## src/rtl/mmio_controller_if.sv

```systemverilog
// Data-memory side bus of the MMIO block: request fields in,
// registered read data and misalignment flag out.
interface mmio_controller_if;
  logic        sel;
  logic [31:0] address;
  logic        wren;
  logic [1:0]  mem_mode;
  logic        mem_unsigned;
  logic [31:0] data;
  logic [31:0] q;
  logic        misaligned;

  modport master (
    output sel,
    output address,
    output wren,
    output mem_mode,
    output mem_unsigned,
    output data,
    input  q,
    input  misaligned
  );

  modport slave (
    input  sel,
    input  address,
    input  wren,
    input  mem_mode,
    input  mem_unsigned,
    input  data,
    output q,
    output misaligned
  );
endinterface

```

## src/rtl/mmio_controller.sv

```systemverilog
// Memory-mapped GPIO block: output registers, synchronised inputs
// with edge capture, write-1-to-clear pending bits and a level irq.
module mmio_controller #(
  parameter int NUM_OUT = 2,
  parameter int NUM_IN  = 14
) (
  input  logic                  clock,
  input  logic                  reset,
  mmio_controller_if.slave      bus,
  input  logic [NUM_IN-1:0]     io_input_bus,
  output logic [32*NUM_OUT-1:0] io_output_bus,
  output logic                  irq
);

  localparam logic [1:0] MODE_BYTE = 2'd0;
  localparam logic [1:0] MODE_HALF = 2'd1;

  localparam logic [4:0] IDX_LEVEL = 5'd16;
  localparam logic [4:0] IDX_PEND  = 5'd17;
  localparam logic [4:0] IDX_EN    = 5'd18;
  localparam logic [4:0] IDX_FALL  = 5'd19;

  typedef logic [NUM_IN-1:0] in_t;

  function automatic logic [31:0] widen(input in_t v);
    logic [31:0] w;
    w = '0;
    w[NUM_IN-1:0] = v;
    return w;
  endfunction

  logic [4:0]  idx;
  logic [1:0]  off;
  logic        is_byte;
  logic        is_half;
  logic [3:0]  be;
  logic        aligned;
  logic        hit_out;
  logic        hit_level;
  logic        hit_pend;
  logic        hit_en;
  logic        hit_fall;
  logic        mapped;
  logic        bad;
  logic        do_write;
  logic [31:0] wmask;
  logic [31:0] wdata;
  logic [31:0] wbits;
  logic [31:0] rd_word;
  logic        unused_addr;

  logic [31:0] out_reg [NUM_OUT];
  in_t         sync1;
  in_t         level;
  in_t         prev;
  in_t         pend;
  in_t         irq_en;
  in_t         fall_sel;
  in_t         edges;
  in_t         clr;
  in_t         en_nxt;
  in_t         fall_nxt;
  logic [31:0] en_m;
  logic [31:0] fall_m;

  logic        rd_live;
  logic        bad_r;
  logic        uns_r;
  logic [1:0]  off_r;
  logic [1:0]  mode_r;
  logic [31:0] word_r;
  logic [31:0] shifted;

  assign idx         = bus.address[6:2];
  assign off         = bus.address[1:0];
  assign unused_addr = ^bus.address[31:7];
  assign is_byte     = bus.mem_mode == MODE_BYTE;
  assign is_half     = bus.mem_mode == MODE_HALF;

  // Mode 3 is not a defined access size; it decodes as a word.
  always_comb begin
    be      = 4'b1111;
    aligned = 1'b1;
    unique case (1'b1)
      is_byte: be = 4'b0001 << off;
      is_half: begin
        be      = 4'b0011 << off;
        aligned = ~off[0];
      end
      default: aligned = off == 2'd0;
    endcase
  end

  assign wmask = {{8{be[3]}}, {8{be[2]}},
                  {8{be[1]}}, {8{be[0]}}};
  assign wdata = bus.data << {off, 3'b000};
  assign wbits = wdata & wmask;

  assign hit_out   = idx < 5'(NUM_OUT);
  assign hit_level = idx == IDX_LEVEL;
  assign hit_pend  = idx == IDX_PEND;
  assign hit_en    = idx == IDX_EN;
  assign hit_fall  = idx == IDX_FALL;
  assign mapped    = hit_out | hit_level | hit_pend
                   | hit_en | hit_fall;

  assign bad      = bus.sel & mapped & ~aligned;
  assign do_write = bus.sel & bus.wren & aligned;

  assign edges = (fall_sel & ~level & prev)
               | (~fall_sel & level & ~prev);

  assign en_m   = (widen(irq_en) & ~wmask) | wbits;
  assign fall_m = (widen(fall_sel) & ~wmask) | wbits;

  always_comb begin
    en_nxt   = irq_en;
    fall_nxt = fall_sel;
    clr      = '0;
    if (do_write & hit_en) en_nxt = en_m[NUM_IN-1:0];
    if (do_write & hit_fall) fall_nxt = fall_m[NUM_IN-1:0];
    if (do_write & hit_pend) clr = wbits[NUM_IN-1:0];
  end

  always_comb begin
    rd_word = '0;
    for (int k = 0; k < NUM_OUT; k++) begin
      if (idx == 5'(k)) rd_word = out_reg[k];
    end
    unique case (1'b1)
      hit_level: rd_word = widen(level);
      hit_pend:  rd_word = widen(pend);
      hit_en:    rd_word = widen(irq_en);
      hit_fall:  rd_word = widen(fall_sel);
      default:   ;
    endcase
  end

  always_ff @(posedge clock) begin
    if (reset) begin
      for (int k = 0; k < NUM_OUT; k++) out_reg[k] <= '0;
      sync1    <= '0;
      level    <= '0;
      prev     <= '0;
      pend     <= '0;
      irq_en   <= '0;
      fall_sel <= '0;
    end else begin
      sync1    <= io_input_bus;
      level    <= sync1;
      prev     <= level;
      // A fresh edge overrides a same-cycle clear.
      pend     <= (pend & ~clr) | edges;
      irq_en   <= en_nxt;
      fall_sel <= fall_nxt;
      for (int k = 0; k < NUM_OUT; k++) begin
        if (do_write && idx == 5'(k)) begin
          out_reg[k] <= (out_reg[k] & ~wmask) | wbits;
        end
      end
    end
  end

  always_ff @(posedge clock) begin
    if (reset) begin
      rd_live <= 1'b0;
      bad_r   <= 1'b0;
      uns_r   <= 1'b0;
      off_r   <= '0;
      mode_r  <= '0;
      word_r  <= '0;
    end else begin
      rd_live <= bus.sel & aligned;
      bad_r   <= bad;
      uns_r   <= bus.mem_unsigned;
      off_r   <= off;
      mode_r  <= bus.mem_mode;
      word_r  <= rd_word;
    end
  end

  assign shifted = word_r >> {off_r, 3'b000};

  always_comb begin
    bus.q = '0;
    if (rd_live) begin
      unique case (1'b1)
        mode_r == MODE_BYTE:
          bus.q = {{24{~uns_r & shifted[7]}}, shifted[7:0]};
        mode_r == MODE_HALF:
          bus.q = {{16{~uns_r & shifted[15]}}, shifted[15:0]};
        default:
          bus.q = shifted;
      endcase
    end
  end

  assign bus.misaligned = bad_r;
  assign irq            = |(pend & irq_en);

  for (genvar k = 0; k < NUM_OUT; k++) begin : g_out
    assign io_output_bus[32*k +: 32] = out_reg[k];
  end

endmodule

```

## src/flat_wrapper.sv

```systemverilog
// flat-port wrapper written by rule: the top's interface ports become plain ports
module mmio_controller_flat 
#(
  parameter int NUM_OUT = 2,
  parameter int NUM_IN  = 14
)
  (clock, reset, io_input_bus, io_output_bus, irq, bus_sel, bus_address, bus_wren, bus_mem_mode, bus_mem_unsigned, bus_data, bus_q, bus_misaligned);
  mmio_controller_if bus_i ();
  input  logic clock;
  input  logic reset;
  input  logic [NUM_IN-1:0] io_input_bus;
  output logic [32*NUM_OUT-1:0] io_output_bus;
  output logic irq;
  input wire logic [$bits(bus_i.sel)-1:0] bus_sel;
  input wire logic [$bits(bus_i.address)-1:0] bus_address;
  input wire logic [$bits(bus_i.wren)-1:0] bus_wren;
  input wire logic [$bits(bus_i.mem_mode)-1:0] bus_mem_mode;
  input wire logic [$bits(bus_i.mem_unsigned)-1:0] bus_mem_unsigned;
  input wire logic [$bits(bus_i.data)-1:0] bus_data;
  output wire logic [$bits(bus_i.q)-1:0] bus_q;
  output wire logic [$bits(bus_i.misaligned)-1:0] bus_misaligned;
  assign bus_i.sel = bus_sel;
  assign bus_i.address = bus_address;
  assign bus_i.wren = bus_wren;
  assign bus_i.mem_mode = bus_mem_mode;
  assign bus_i.mem_unsigned = bus_mem_unsigned;
  assign bus_i.data = bus_data;
  assign bus_q = bus_i.q;
  assign bus_misaligned = bus_i.misaligned;
  mmio_controller #(.NUM_OUT(NUM_OUT), .NUM_IN(NUM_IN)) u_core (.clock(clock), .reset(reset), .bus(bus_i), .io_input_bus(io_input_bus), .io_output_bus(io_output_bus), .irq(irq));
endmodule
```

## config.mk

```make
export PLATFORM = ihp-sg13g2
export DESIGN_NAME = mmio_controller_flat
export DESIGN_NICKNAME = d
export VERILOG_FILES = /design/src/rtl/mmio_controller_if.sv /design/src/rtl/mmio_controller.sv /design/src/flat_wrapper.sv
export SDC_FILE = /design/constraint.sdc
export NUM_CORES = 1
export LEC_CHECK = 0
export ABC_CLOCK_PERIOD_IN_PS = 1220
export BUFFER_PORTS_ARGS = -buffer_cell sg13g2_buf_1
export CORE_MARGIN = 20
export CORE_UTILIZATION = 51
export CTS_BUF_LIST = sg13g2_buf_16
export DETAILED_ROUTE_END_ITERATION = 8
export PLACE_DENSITY = 0.78
export SLEW_MARGIN = 30
export SYNTH_ARGS = -nofsm -noshare
export SYNTH_HDL_FRONTEND = slang
export SYNTH_SLANG_ARGS = --single-unit
```

## constraint.sdc

```tcl
create_clock -name clock -period 1.22 [get_ports clock]
set_input_delay 0.183 -clock clock [delete_from_list [all_inputs] [get_ports clock]]
set_output_delay 0.183 -clock clock [all_outputs]
set_load 0.02 [all_outputs]
```

# Yosys cells after proc, flatten, opt, wreduce, memory -nomap -nowiden
# Memories as Yosys holds them, arrays and structs flattened.
# Index checks and enable logic that the tools add are counted.
dict set report totals {
  mem_bits_rw 64
  out_inout_bits 98
  input_bits 85
  memories 1
  elab_cells 91
  reg_bits 123
}
# memory depth width rd rd_clocked_by_memory_dff write_ports line
set memory_table {}
lappend memory_table {u_core.out_reg 2 32 2 0 2 mmio_controller.sv:52} ;# logic [31:0] out_reg [NUM_OUT];
dict set report op_classes {
  mux 18
  order_cmp 1
  n_reduce_logical 7
  bitwise_logic 41
  n_shift 4
  n_eq_ne 7
}
# op n
set ops {}
lappend ops {{two-way mux 32 bit} 5}
lappend ops {{one-hot mux 32 bit (4 select lines)} 1}
lappend ops {{bitwise AND 14 bit} 8}
lappend ops {{bitwise AND 32 bit} 3}
lappend ops {{OR 32 bit} 2}
lappend ops {{one-hot mux 32 bit (2 select lines)} 1}
lappend ops {{NOT 14 bit} 4}
lappend ops {{OR 14 bit} 4}
lappend ops {{NOT 32 bit} 1}
lappend ops {{<< shifter 32 x 5 -> 32 bit} 1}
lappend ops {{>> shifter 32 x 5 -> 32 bit} 1}
lappend ops {{== test 5 bit (second input constant)} 4}
lappend ops {{two-way mux 14 bit} 1}
lappend ops {{OR reduction 14 bit} 1}
lappend ops {{bitwise AND 1 bit} 10}
lappend ops {{two-way mux 1 bit} 8}
lappend ops {{one-hot mux 4 bit (2 select lines)} 1}
lappend ops {{logical NOT 2 bit} 3}
lappend ops {{OR 1 bit} 6}
lappend ops {{== test 5 x 1 -> 1 bit (second input constant)} 1}
lappend ops {{logical NOT 5 bit} 1}
lappend ops {{less-than comparator 5 x 2 -> 1 bit (second input constant)} 1}
lappend ops {{== test 2 x 1 -> 1 bit (second input constant)} 2}
lappend ops {{<< shifter 1 x 2 -> 4 bit (first input constant)} 1}
lappend ops {{other kinds (4)} 7}

# Depth between registers and ports, before layout
# Gate-level depths: netlist of the first run.
dict set report logic_depth {
  word_depth 8
  depth_mapped 10
  ltp_nobuf 5
}

# Worst setup path after synthesis of the first run
# Ideal clock, no wire load.
dict set report synth_path {
  path_type {reg-to-output}
  from {register u_core.off_r[1]}
  to {output bus_q[21]}
  t_arrival_ns 1.038
  setup_slack_ns -0.001
  path_stages_with_launch 8
  required_ns 1.037
  path_buffers 3
  path_cell_list {dfrbpq_1 buf_2 mux2_1 mux2_1 o21ai_1 buf_2 buf_4 a21oi_1}
}
dict set report synth_between {
  elab_chain_len 4
  word_cells_on_any_way 5
  classes_between {shift: 1; mux: 2; bitwise: 2}
}
# element line
set synth_lines {}
lappend synth_lines {{start: declaration} mmio_controller.sv:69} ;# logic [1:0] off_r;
lappend synth_lines {{start signal: assignment} mmio_controller.sv:169} ;# off_r <= '0;
lappend synth_lines {{start signal: assignment} mmio_controller.sv:176} ;# off_r <= off;
lappend synth_lines {{>> shifter 32 x 5 -> 32 bit *} mmio_controller.sv:182} ;# assign shifted = word_r >> {off_r, 3'b000};
lappend synth_lines {{bitwise AND 1 bit (on tied branches)} {mmio_controller.sv:191, mmio_controller.sv:189}}
lappend synth_lines {{one-hot mux 32 bit (2 select lines) *} mmio_controller.sv:187} ;# unique case (1'b1)
lappend synth_lines {{two-way mux 32 bit *} mmio_controller.sv:186} ;# if (rd_live) begin
lappend synth_lines {{end: declaration} flat_wrapper.sv:20} ;# output wire logic [$bits(bus_i.q)-1:0] bus_q;
# Every way passes the cells marked *; elsewhere a longest branch is shown, timed or not.

# Final worst setup path of the first run
dict set report layout_path {
  from {register u_core.off_r[1]}
  to {output bus_q[24]}
}
# Same word-level chain as after synthesis.

==> results of run 1 <==
[synthesized netlist by cell type (7+ instances only)]
library cell / count
sg13g2_nor3_1: 21
sg13g2_buf_4: 18
sg13g2_a21oi_1: 52
sg13g2_and2_1: 7
sg13g2_nand2_1: 89
sg13g2_o21ai_1: 119
sg13g2_a21oi_2: 10
sg13g2_inv_1: 35
sg13g2_dfrbpq_1: 187
sg13g2_or2_1: 21
sg13g2_nand3_1: 18
sg13g2_nor2b_1: 79
sg13g2_nor2_1: 59
sg13g2_buf_1: 30
sg13g2_nand3b_1: 14
sg13g2_mux2_1: 29
sg13g2_buf_2: 33
sg13g2_a22oi_1: 100
sg13g2_a21o_1: 18
[worst paths after layout]
| check | to | slack (ns) | cells past startpoint |
|---|---|---|---|
| setup / recovery | bus_q[24] | -0.30 | 7 |
| hold / removal | u_core.sync1[2] | 0.04 | 2 |
| setup reg to reg | u_core.word_r[7] | 0.40 | 4 |
| hold reg to reg | u_core.level[5] | 0.26 | 1 |
[kinds of logic (layout without fill, tap and decap cells)]
kind of cell,Yosys count,in the layout
buffers and inverters,119,448
DFF,187,187
AOI/OAI and AO/OA,300,300
and+or+nand+nor,344,344
muxes,34,34
other,1,187
[repair_timing]
action,CTS,global route
gates cloned,0,0
pin swaps,7,3
resized for setup,72,39
setup endpoints to repair,33,33
setup buffers,11,6
[placed cells by master (no fill, tap or decap), drive strengths merged]
cell    netlist  layout
and2          7       7
nand2b        6       6
nand3b       14      14
a22oi       100     100
nor4          8       8
nor3         25      25
or2          21      21
buf          84     408
nand3        18      18
a21o         18      18
nand2        92      92
a21oi        62      62
a221oi        1       1
and4          4       4
nor2b        80      80
o21ai       119     119
mux2         29      29
mux4          5       5
nand4         1       1
inv          35      40
and3          1       1
tiehi         1     187
nor2         64      64
dfrbpq      187     187
or4           1       1
or3           2       2
[through the flow]
stage | util [%] | cell area [um^2] | worst slack, ns
floorplan | - | 18300 | -0.000938
CTS | 71.9 | 23200 | -0.302
finish | 72.8 | 23500 | -0.296
global placement | 63.7 | 20600 | -0.122
detailed placement | 63.7 | 20600 | -0.138
global route | 72.8 | 23500 | -0.393
[worst max-delay path: cells and delay by family, from the launching register on]
family	cells	cell delay, ns
flip-flops	1	0.20
buffers and inverters	3	0.33
multiplexers	2	0.35
AO/OA/AOI/OAI	2	0.17
[power by group]
group,total (mW),switching [mW],internal [mW]
Combinational,0.798,0.482,0.315
Sequential,8.46,0.0414,8.42
Clock,8.04,2.21,5.83
[layout make-up]
type | instances | area share (%)
Multi-Input combinational cell | 678 | 29.6
Inverter | 35 | 0.817
Sequential cell | 187 | 39.0
Clock inverter | 5 | 0.116
Tie cell | 187 | 5.77
Clock buffer | 49 | 9.45
Timing Repair Buffer | 359 | 15.2
[layer usage]
layer / part of all wire (%) / global-route usage [%] / vias to the layer above / wire [um]
Metal1: - / - / 4441 / -
Metal2: 49 / 28.0 / 4035 / 21200
Metal3: 43 / 17.9 / 484 / 18800
Metal4: 7.7 / 0.842 / 5 / 3320
Metal5: 0.062 / 0 / - / 27
==> results.txt, run 1 <==
* Wire length of the first global-routing pass: approximately 63000 um
* Largest net degree at the start of global routing: 17
- The region available for standard cell placement spans between 30000 and 40000 um^2.
- Worst slack on hold paths: 0.0396 ns
- Predominant post-synthesis flop cell: sg13g2_dfrbpq_1
* Clock root buffer: sg13g2_buf_16
* Fraction of synthesized cell area in xor and xnor cells: 0%
* Final antenna diode count: 0
* Area of the multi-input gates: roughly 7000 um^2
- Max-cap violations in this run came to 0.
* Clock Sinks: 187
* Cell type with the largest total area after synthesis: sg13g2_dfrbpq_1
- Setup violation total in the final timing report: 32
- Counting along the longest clock path gives a buffer depth of 3.
* Summed instance area of the synthesized netlist: around 17000 um^2
* Post-synthesis average cell area: 17.3 um^2
- P&R area growth vs syn: 38.4%
* Clock buffer count from CTS: 49
- Proportion of synthesized chip area in sequential cells: about 54%
- For this run, the slowest stage of the critical path takes 0.20 ns.
- Clock insertion delay at the later pin of the skew report: just under 0.3 ns
- Final std cells w/o fill: 1500
- Across all layers, the routed design uses approximately 9.0k vias.
- Via count of the first global-routing pass: ~9k
- Total half-perimeter wirelength after legalization and detailed placement: 32900 um
- Of the available clock period, the critical path in the final layout requires 124%.
- Counting I/O delays and the setup requirement, the final critical path takes about 1.5 ns.
- Number of standard cells after synthesis: between 900 and 1k
* Post-synth top area share: between 50% and 60%
- After synthesis, the cell types taking the most area are sg13g2_dfrbpq_1, sg13g2_a22oi_1, sg13g2_o21ai_1, sg13g2_nor2b_1, sg13g2_nand2_1.
- Outcome: finished with violations
- Routability-driven placement congestion ratio: about 0.57
- Between clock sinks in the finished design, the worst skew comes to 0.00530 ns.
- The pre-antenna-repair detailed-routing pass consisted of 5 iterations.
- Setup repair after global routing could not meet its margin everywhere.
- Crit path launch type: flop
* DR iter-0 viols: 640
- Synth Register Bits: 187
- Derived from the worst setup path, the maximum achievable clock frequency is about 660 MHz.
- Warnings from Yosys: 1
- Static leakage: ~750 nW
- Type of the tightest min-delay check: primary input to flop
- For this run, the total global-route usage over all layers was measured as 11.4%.
* CP startpoint: u_core.off_r[1]
* Number of nets at the end of the flow: roughly 1.6k
- Once detail routing completed, the nets flagged for antenna violations numbered 0.
- Layout cell share with drive strength beyond 1: 15.7%
* Crit-path max FO: 4
- The initial utilization of the core area, before any placement, comes to a little over half.
- Critical path class: flop to output port
- In this run the core area contains 47 standard-cell rows.
- Die Outline Area: 49500 um^2
- Max IR drop VDD: between 0.01 and 0.015 V
- STA puts the critical path data required time at 1.04 ns.
- CP endpoint kind: output port
- Summed negative setup slack over all endpoints: -7.74 ns
- Inst Count DP: ~1.4k
- The worst hold path begins at io_input_bus[2].
- In this run the vertical extent of the chip is roughly 220 um.
- Final Hold Vio Count: 0
- In this run the critical register-to-register path is launched from u_core.irq_en[7].
- Mux contribution to synthesized area: between 4 and 5%
* Setup ws final: -0.296 ns
* Clock-pin slew of the registers on the worst-case setup and hold paths: approximately 0.020 ns
- DR WL/cell: 28.9 um
- TritonCTS clock tree: built
- Power density cells: 735 nW/um^2
- Antenna violations before repair: 0
* Post-layout power: roughly 17 mW
* Cell with the biggest individual delay on the critical path: sg13g2_dfrbpq_2
- In the routed layout, each cell is associated on average with a via count of roughly 6.0.
- The layout has around 1.4k filler cells.
- The final layout contains routed wiring with a total length of between 40000 and 50000 um.
- Sequence of cells on the critical path: mux2_1, mux2_1, o21ai_1, buf_2, buf_1, a21oi_1, buf_2
- Share of the synthesized area in compound gates (AO/OA/AOI/OAI): 17.8%
* Post-synthesis cell type count: 36
- Pin placement for this block handled about 180 I/O pins.
- The sequential cells in the finished layout cover a total of 9180 um^2.
- # Taps: 0
* Arrival time at the worst endpoint: around 1.3 ns
- By area, the combinational part of the netlist is dominated by simple AND/OR/NAND/NOR gates.
- Total number of H-tree levels: 5
- Pins over their fanout limit: 1
* Slew HR: slightly below 90%
- Number of port buffers: about 160
- Of the total synthesized cell area, the portion taken by AND, OR, NAND and NOR gates is between 10% and 20%.
* Total grt overflow: 0
* DRC errors left: 0
- After clock tree synthesis, the flow added hold-fix buffers numbering 0.
* Die Wd: ~220 um
- Worst Tran Pin Value: around 0.27 ns
- The final reports fail on fanout limit, setup timing.
- Max FFs per register: 64
- The max-slew violation count was 0.
(Power assumes the default switching activity.)
==> run 2, diff against run 1 <==
--- a/config.mk
+++ b/config.mk
@@ -10,7 +10,6 @@
 export CORE_MARGIN = 20
 export CORE_UTILIZATION = 51
-export CTS_BUF_LIST = sg13g2_buf_16
 export DETAILED_ROUTE_END_ITERATION = 8
-export PLACE_DENSITY = 0.78
+export PLACE_DENSITY = 0.79
 export SLEW_MARGIN = 30
 export SYNTH_ARGS = -nofsm -noshare
==> constraint.sdc (replaced) <==
create_clock -name clock -period 1.22 [get_ports clock]
set_input_delay 0.122 -clock clock [delete_from_list [all_inputs] [get_ports clock]]
set_output_delay 0.122 -clock clock [all_outputs]
set_load 0.02 [all_outputs]
==> results.txt, run 2 (synthesized netlist as in run 1, its figures left out) <==
- Arrival time at the worst endpoint: 1.39 ns (+0.06 ns)
- The initial detailed-routing violation count is 640 (unchanged).
* Destination of the worst hold path: u_core.out_reg[0][3]
- The max-slew violation count was 0 (unchanged).
* Static leakage: 761 nW (+2.1%)
- The library cell used most frequently in the layout, excluding fill and tap cells, is sg13g2_buf_1.
* R2R depth: 4 (unchanged)
* Required @ worst endpoint: 1.10 ns (+0.06 ns)
- Detailed-routing iteration count for the pre-antenna-repair pass: 5 (unchanged)
* Inst Count DP: 1410 (-1.5%)
- Type of the tightest min-delay check: primary input to flop
- Proportion of total power due to net switching: 16.1% (+0.29 points)
- The total of max-cap violations came to 0 (unchanged).
- Final antenna diode count: 0 (unchanged)
* Die Wd: 223 um (unchanged)
- The count of inserted tapcells came to 0 (unchanged).
* Crit path launch type: flop
- By startpoint and endpoint, the worst setup path is classified as flop to output port.
- The portion of the clock cycle consumed by the worst path in the final layout was 124% (-0.60 points).
- The worst hold slack is 0.0409 ns (+0.00129 ns).
- Std cell rows: 47 (unchanged)
* Cell with the biggest individual delay on the critical path: sg13g2_dfrbpq_2
- Number of port buffers: 157 (unchanged)
- Number of nets at the end of the flow: 1580 (-0.13%)
* Worst reg2reg startpoint: u_core.pend[7]
- The count of final setup violators was 33 (+3.1%).
- Boundary pin count: 183 (unchanged)
* DIE HEIGHT: 223 um (unchanged)
* Reg2Reg Capture Point: u_core.word_r[7]
- Largest clock skew in the final design: 0.00862 ns (+0.00332 ns)
- The average wire length per cell after detail routing came to 28.8 um (-0.17%).
- Overall fraction of global-route tracks in use: 11.4% (about the same)
- Total grt overflow: 0 (unchanged)
- The half-perimeter wire length after detailed placement is 33600 um (+2.3%).
- In the layout the commonest cells are sg13g2_buf_1, sg13g2_tiehi, sg13g2_dfrbpq_1.
- The number of stages on the worst hold path came to 3 (+1).
* Final Hold Vio Count: 0 (unchanged)
- The portion of total power attributed to combinational logic was 5.5% (+0.9 points).
* Average vias per placed instance: 5.97 (about the same)
* Buffers from clock root to sink, at most: 3 (unchanged)
* Delay-heaviest family, CP: buffers and inverters
- Int Power: 12.7 mW (-13%)
- From synthesis to final layout, the design area changed by 35.3%.
* Most frequent CP cell: sg13g2_buf_8
* Routed WL: 43200 um (-0.30%)
- The number of buffers inserted during clock tree synthesis was 49 (unchanged).
- The peak clock frequency supported by timing came to 663 MHz (+0.48%).
- Wire length of the first global-routing pass: 63600 um (+0.39%)
- Core Region: 32300 um^2 (unchanged)
- The area of the die is 49500 um^2 (unchanged).
- Worst Tran Pin Value: 0.369 ns (+0.101 ns)
- Register-to-Register Setup Slack: 0.44 ns (+0.04 ns)
- Pins over their fanout limit: 1 (unchanged)
- Setup repair after global routing could not meet its margin everywhere.
- The proportion of layout cells with a drive suffix above 1 came to 16.0% (+0.29 points).
- Minimum period implied by the final worst setup slack: 1.51 ns (-0.00729 ns)
- TritonCTS clock tree: built
- Traced cell by cell, the critical path runs through buf_2, buf_8, buf_16, mux2_1, a22oi_1, or2_1, a21oi_2, buf_8.
* Clock insertion delay at the later pin of the skew report: 0.37 ns (+0.08 ns)
- The worst stage delay on the critical path came to 0.20 ns (about the same).
- The initial cell density of the core is 52.6% (unchanged).
- The number of flip-flops under the largest register name was 64 (unchanged).
- The final weighted congestion of routability-driven global placement came to 0.587 (+3.0%).
- Clock root buffer: sg13g2_buf_8
* Grt peak-use layer: Metal2
- The checks that failed: fanout limit, setup timing.
- The maximum number of pins on one net before global-route repair is 17 (unchanged).
- Post-route antenna net violation count: 0 (unchanged)
- The final worst slack was -0.289 ns (+0.00729 ns).
* Antenna violations before repair: 0 (unchanged)
* Crit-path max FO: 8 (+4)
* Metal4 Usage GRT: 0.905% (+0.063 points)
* Outcome: finished with violations
* Reported net switching power: 2.43 mW (-11%)
- The power density normalized to cell area is 656 nW/um^2 (-11%).
* Via count of the first global-routing pass: 8765 (-0.77%)
- The clock network fraction of total power is 38.5% (-8.0 points).
* CP endpoint kind: output port
- The combined buffer and inverter count along the critical path came to 4 (+1).
- The final routed DRC violation total was 0 (unchanged).
* Total number of H-tree levels: 5 (unchanged)
* Grt Metal3 use: 17.5% (-0.39 points)
- Final std cells w/o fill: 1498 (-0.13%)
* Metal2 global-route usage: 28.4% (+0.47 points)
- The largest vdd supply drop came to 0.0171 V (+49%).
* Detailed-route via count: 8946 (-0.21%)
* Worst min-delay path startpoint: bus_data[3]
* Clock Sinks: 187 (unchanged)
- The relative contribution of sequential cells to total power came to 56.0% (+7.1 points).
* Clock-pin slew of the registers on the worst-case setup and hold paths: 0.03 ns (about the same)
- Slew HR: 85.3% (-4.0 points)
-- run 2: area by class of cell --
type	instances	area, um^2
tie	187	1360
timing repair buffer	357	3740
inverter	35	194
clock inverter	5	27.2
multi-input combinational	678	6990
clock buffer	49	1500
fill	1433	9330
sequential	187	9180
-- run 2: metal layers --
metal / routed length, um / up-vias
Metal5: 89 / -
Metal4: 3140 / 11
Metal3: 18400 / 453
Metal2: 21600 / 4039
Metal1: - / 4443
-- run 2: how the worst max path moves through the flow --
stage | start | endpoint | cells past startpoint
3_5_place_dp | bus_address[6] | u_core.out_reg[0][15] | 9
4_1_cts | u_core.off_r[1] | bus_q[30] | 8
5_1_grt | u_core.word_r[31] | bus_q[11] | 7
2_1_floorplan | u_core.off_r[1] | bus_q[21] | 7
3_3_place_gp | bus_address[6] | u_core.out_reg[0][15] | 9
6_report | u_core.off_r[1] | bus_q[10] | 8
-- run 2: timing repair --
action,CTS,global route
resized for setup,63,55
setup endpoints to repair,33,52
setup buffers,9,6
hold buffers,20,0
endpoints found under the hold margin,20,0
pin swaps,7,6
-- run 2: worst min-delay path, delay by kind of cell --
| kind | cells | cell delay, ns |
|---|---|---|
| simple gates | 1 | 0.06 |
| buf+inv | 1 | 0.15 |
| compound gates | 1 | 0.04 |
-- run 2: through the flow --
stage          setup WS [ns]  instance area [um^2]  TNS [ns]  power, mW  utilization, %
2_1_floorplan         0.0601                 18300         0       8.96               -
3_3_place_gp         -0.0530                 20400    -0.788       9.21            63.1
3_5_place_dp         -0.0846                 20400     -2.11       9.23            63.1
4_1_cts               -0.282                 22600     -7.98       15.1            69.8
5_1_grt               -0.394                 23000    -10.00       15.4            71.1
6_report              -0.289                 23000     -7.59       15.1            71.1
-- run 2: power by group through the flow --
stage               sequential (mW)  clock (mW)  combinational (mW)
CTS                            8.45        5.83               0.775
detailed placement             8.52           0               0.709
global route                   8.45        6.09               0.899
finish                         8.45        5.81               0.832
global placement               8.51           0               0.693
floorplan                      8.50           0               0.457
==> run 3, diff against run 2 <==
Settings changed: CORE_UTILIZATION 51 to 27, PLACE_DENSITY 0.79 to 0.47.
==> results.txt, run 3 (synthesized netlist as in run 1, its figures left out) <==
- The run finished, with violations left.
- Violations in the final reports: fanout limit, setup timing
* Arrival time at the worst endpoint: 1.41 ns (+0.02 ns)
- The maximum fanout encountered on the critical timing path came to 5 (-3).
* Type of the tightest min-delay check: primary input to flop
- The setup TNS was -9.16 ns (-1.57 ns).
* Initial Util: 27.6% (-25 points)
* Antenna violations before repair: 0 (unchanged)
* Overall fraction of global-route tracks in use: 7.41% (-4.0 points)
- Total grt overflow: 0 (unchanged)
- Largest clock skew in the final design: 0.00498 ns (-0.00364 ns)
* Leading cell type in the layout, fill and taps excluded: sg13g2_buf_1
* Clock buffer count from CTS: 49 (unchanged)
- The number of global-route vias before repair came to 9001 (+2.7%).
* Die Wd: 291 um (+31%)
- The total of max-cap violations is 0 (unchanged).
- The count of final setup violators came to 33 (unchanged).
* Number of nets at the end of the flow: 1624 (+2.8%)
- Number of port buffers: 157 (unchanged)
* Detailed-routing iteration count for the pre-antenna-repair pass: 4 (-1)
- Power density cells: 652 nW/um^2 (-0.64%)
- The worst setup path is of the flop to output port kind.
- Worst slack on hold paths: 0.0443 ns (+0.00333 ns)
* Hold path depth: 3 (unchanged)
* TritonCTS clock tree: built
- The antenna diode count is 0 (unchanged).
- Clock-pin slew of the registers on the worst-case setup and hold paths: 0.03 ns (about the same)
- Setup ws final: -0.317 ns (-0.0277 ns)
- The count of inserted tapcells is 0 (unchanged).
- Setup repair after global routing could not meet its margin everywhere.
- Average vias per placed instance: 5.51 (-7.7%)
- The library cells used most frequently in the layout, excluding fill and tap cells, are sg13g2_buf_1, sg13g2_tiehi, sg13g2_dfrbpq_1.
- Inst Count DP: 1453 (+3.0%)
- Required @ worst endpoint: 1.10 ns (about the same)
- Boundary pin count: 183 (unchanged)
* CP endpoint kind: output port
- DR iter-0 viols: 397 (-38%)
* Final Hold Vio Count: 0 (unchanged)
* DRC errors left: 0 (unchanged)
- The proportion of layout cells with a drive suffix above 1 is 14.6% (-1.4 points).
- Routability-driven placement congestion ratio: 0.554 (-5.6%)
- The final critical-path required period was 1.54 ns (+0.0277 ns).
- DIE HEIGHT: 291 um (+31%)
* Final std cells w/o fill: 1542 (+2.9%)
- Post-route fraction of the period consumed by the critical path: 126% (+2.3 points)
- Crit path launch type: flop
- Achievable Freq: 651 MHz (-1.8%)
- P&R area growth vs syn: 36.7%
- Clock Sinks: 187 (unchanged)
* Total number of H-tree levels: 5 (unchanged)
- The cell sitting at the root of the clock tree is a sg13g2_buf_8.
* Buffers from clock root to sink, at most: 3 (unchanged)
- The largest vdd supply drop is 0.0146 V (-14%).
* Worst Tran Pin Value: 0.246 ns (-0.122 ns)
- The core utilization of the finished layout was 37.7% (-33 points).
- Routed WL: 47800 um (+11%)
- The area of the die came to 84600 um^2 (+71%).
- The static leakage power came to 2530 nW (+230%).
- DR WL/cell: 31.0 um (+7.6%)
- Clock insertion delay at the later pin of the skew report: 0.38 ns (about the same)
* R2R depth: 3 (-1)
* Std cell rows: 65 (+38%)
* Largest net degree at the start of global routing: 17 (unchanged)
* Detailed-route via count: 8501 (-5.0%)
- The max-slew violation count is 0 (unchanged).
- Max FFs per register: 64 (unchanged)
- The half-perimeter wire length after detailed placement was 39100 um (+16%).
- The headroom to the max-slew limit came to 90.2% (+4.9 points).
- The total core area is 61600 um^2 (+90%).
- The wire length of the first global-routing pass was 69500 um (+9.2%).
* Post-route antenna net violation count: 0 (unchanged)
- The max-fanout violation count was 1 (unchanged).
[run 3: path summary, 6_finish.rpt]
path | startpoint | end | slack (ns)
max | u_core.off_r[1] | bus_q[15] | -0.32
min | bus_data[7] | u_core.out_reg[0][7] | 0.04
max reg2reg | u_core.out_reg[0][34] | u_core.word_r[2] | 0.43
min reg2reg | u_core.sync1[3] | u_core.level[3] | 0.25
[run 3: repair_timing]
item | CTS | global route
setup buffers | 9 | 7
hold buffers | 19 | 0
pin swaps | 4 | 3
resized for setup | 44 | 21
endpoints found under the setup margin | 33 | 65
endpoints found under the hold margin | 19 | 0
gates cloned | 0 | 0
[run 3: through the flow]
| stage | area [um^2] | power (mW) | setup WS [ns] |
|---|---|---|---|
| CTS | 23000 | 15.2 | -0.349 |
| floorplan | 18300 | 8.96 | 0.0601 |
| detailed placement | 21000 | 9.30 | -0.0816 |
| finish | 23200 | 15.1 | -0.317 |
| global placement | 21000 | 9.29 | -0.0782 |
| global route | 23200 | 15.6 | -0.441 |
[run 3: area by class of cell]
| class | count | area [um^2] |
|---|---|---|
| fill | 3925 | 38300 |
| sequential | 187 | 9170 |
| multi-input combinational | 678 | 6860 |
| timing repair buffer | 401 | 4110 |
| clock buffer | 49 | 1500 |
| tie | 187 | 1360 |
| inverter | 35 | 192 |
| clock inverter | 5 | 27.2 |
[run 3: where the power goes]
| part | switching (mW) | internal [mW] |
|---|---|---|
| registers | 0.0416 | 8.40 |
| clock network | 1.95 | 3.91 |
| logic | 0.480 | 0.364 |
[run 3: routing by layer]
layer	up-vias	routed length, um	GRT usage [%]
Metal5	-	0	0
Metal4	0	1130	0.0406
Metal3	153	22600	12.7
Metal2	3822	24200	17.3
Metal1	4526	-	-
[run 3: worst max-delay path: stages (launching register included)]
cell and delay (ns):
sg13g2_dfrbpq_2 0.20, sg13g2_mux2_1 0.18, sg13g2_buf_2 0.10, sg13g2_mux2_1 0.11
sg13g2_nand3b_1 0.12, sg13g2_buf_1 0.10, sg13g2_o21ai_1 0.04, sg13g2_and2_1 0.12
sg13g2_buf_8 0.08
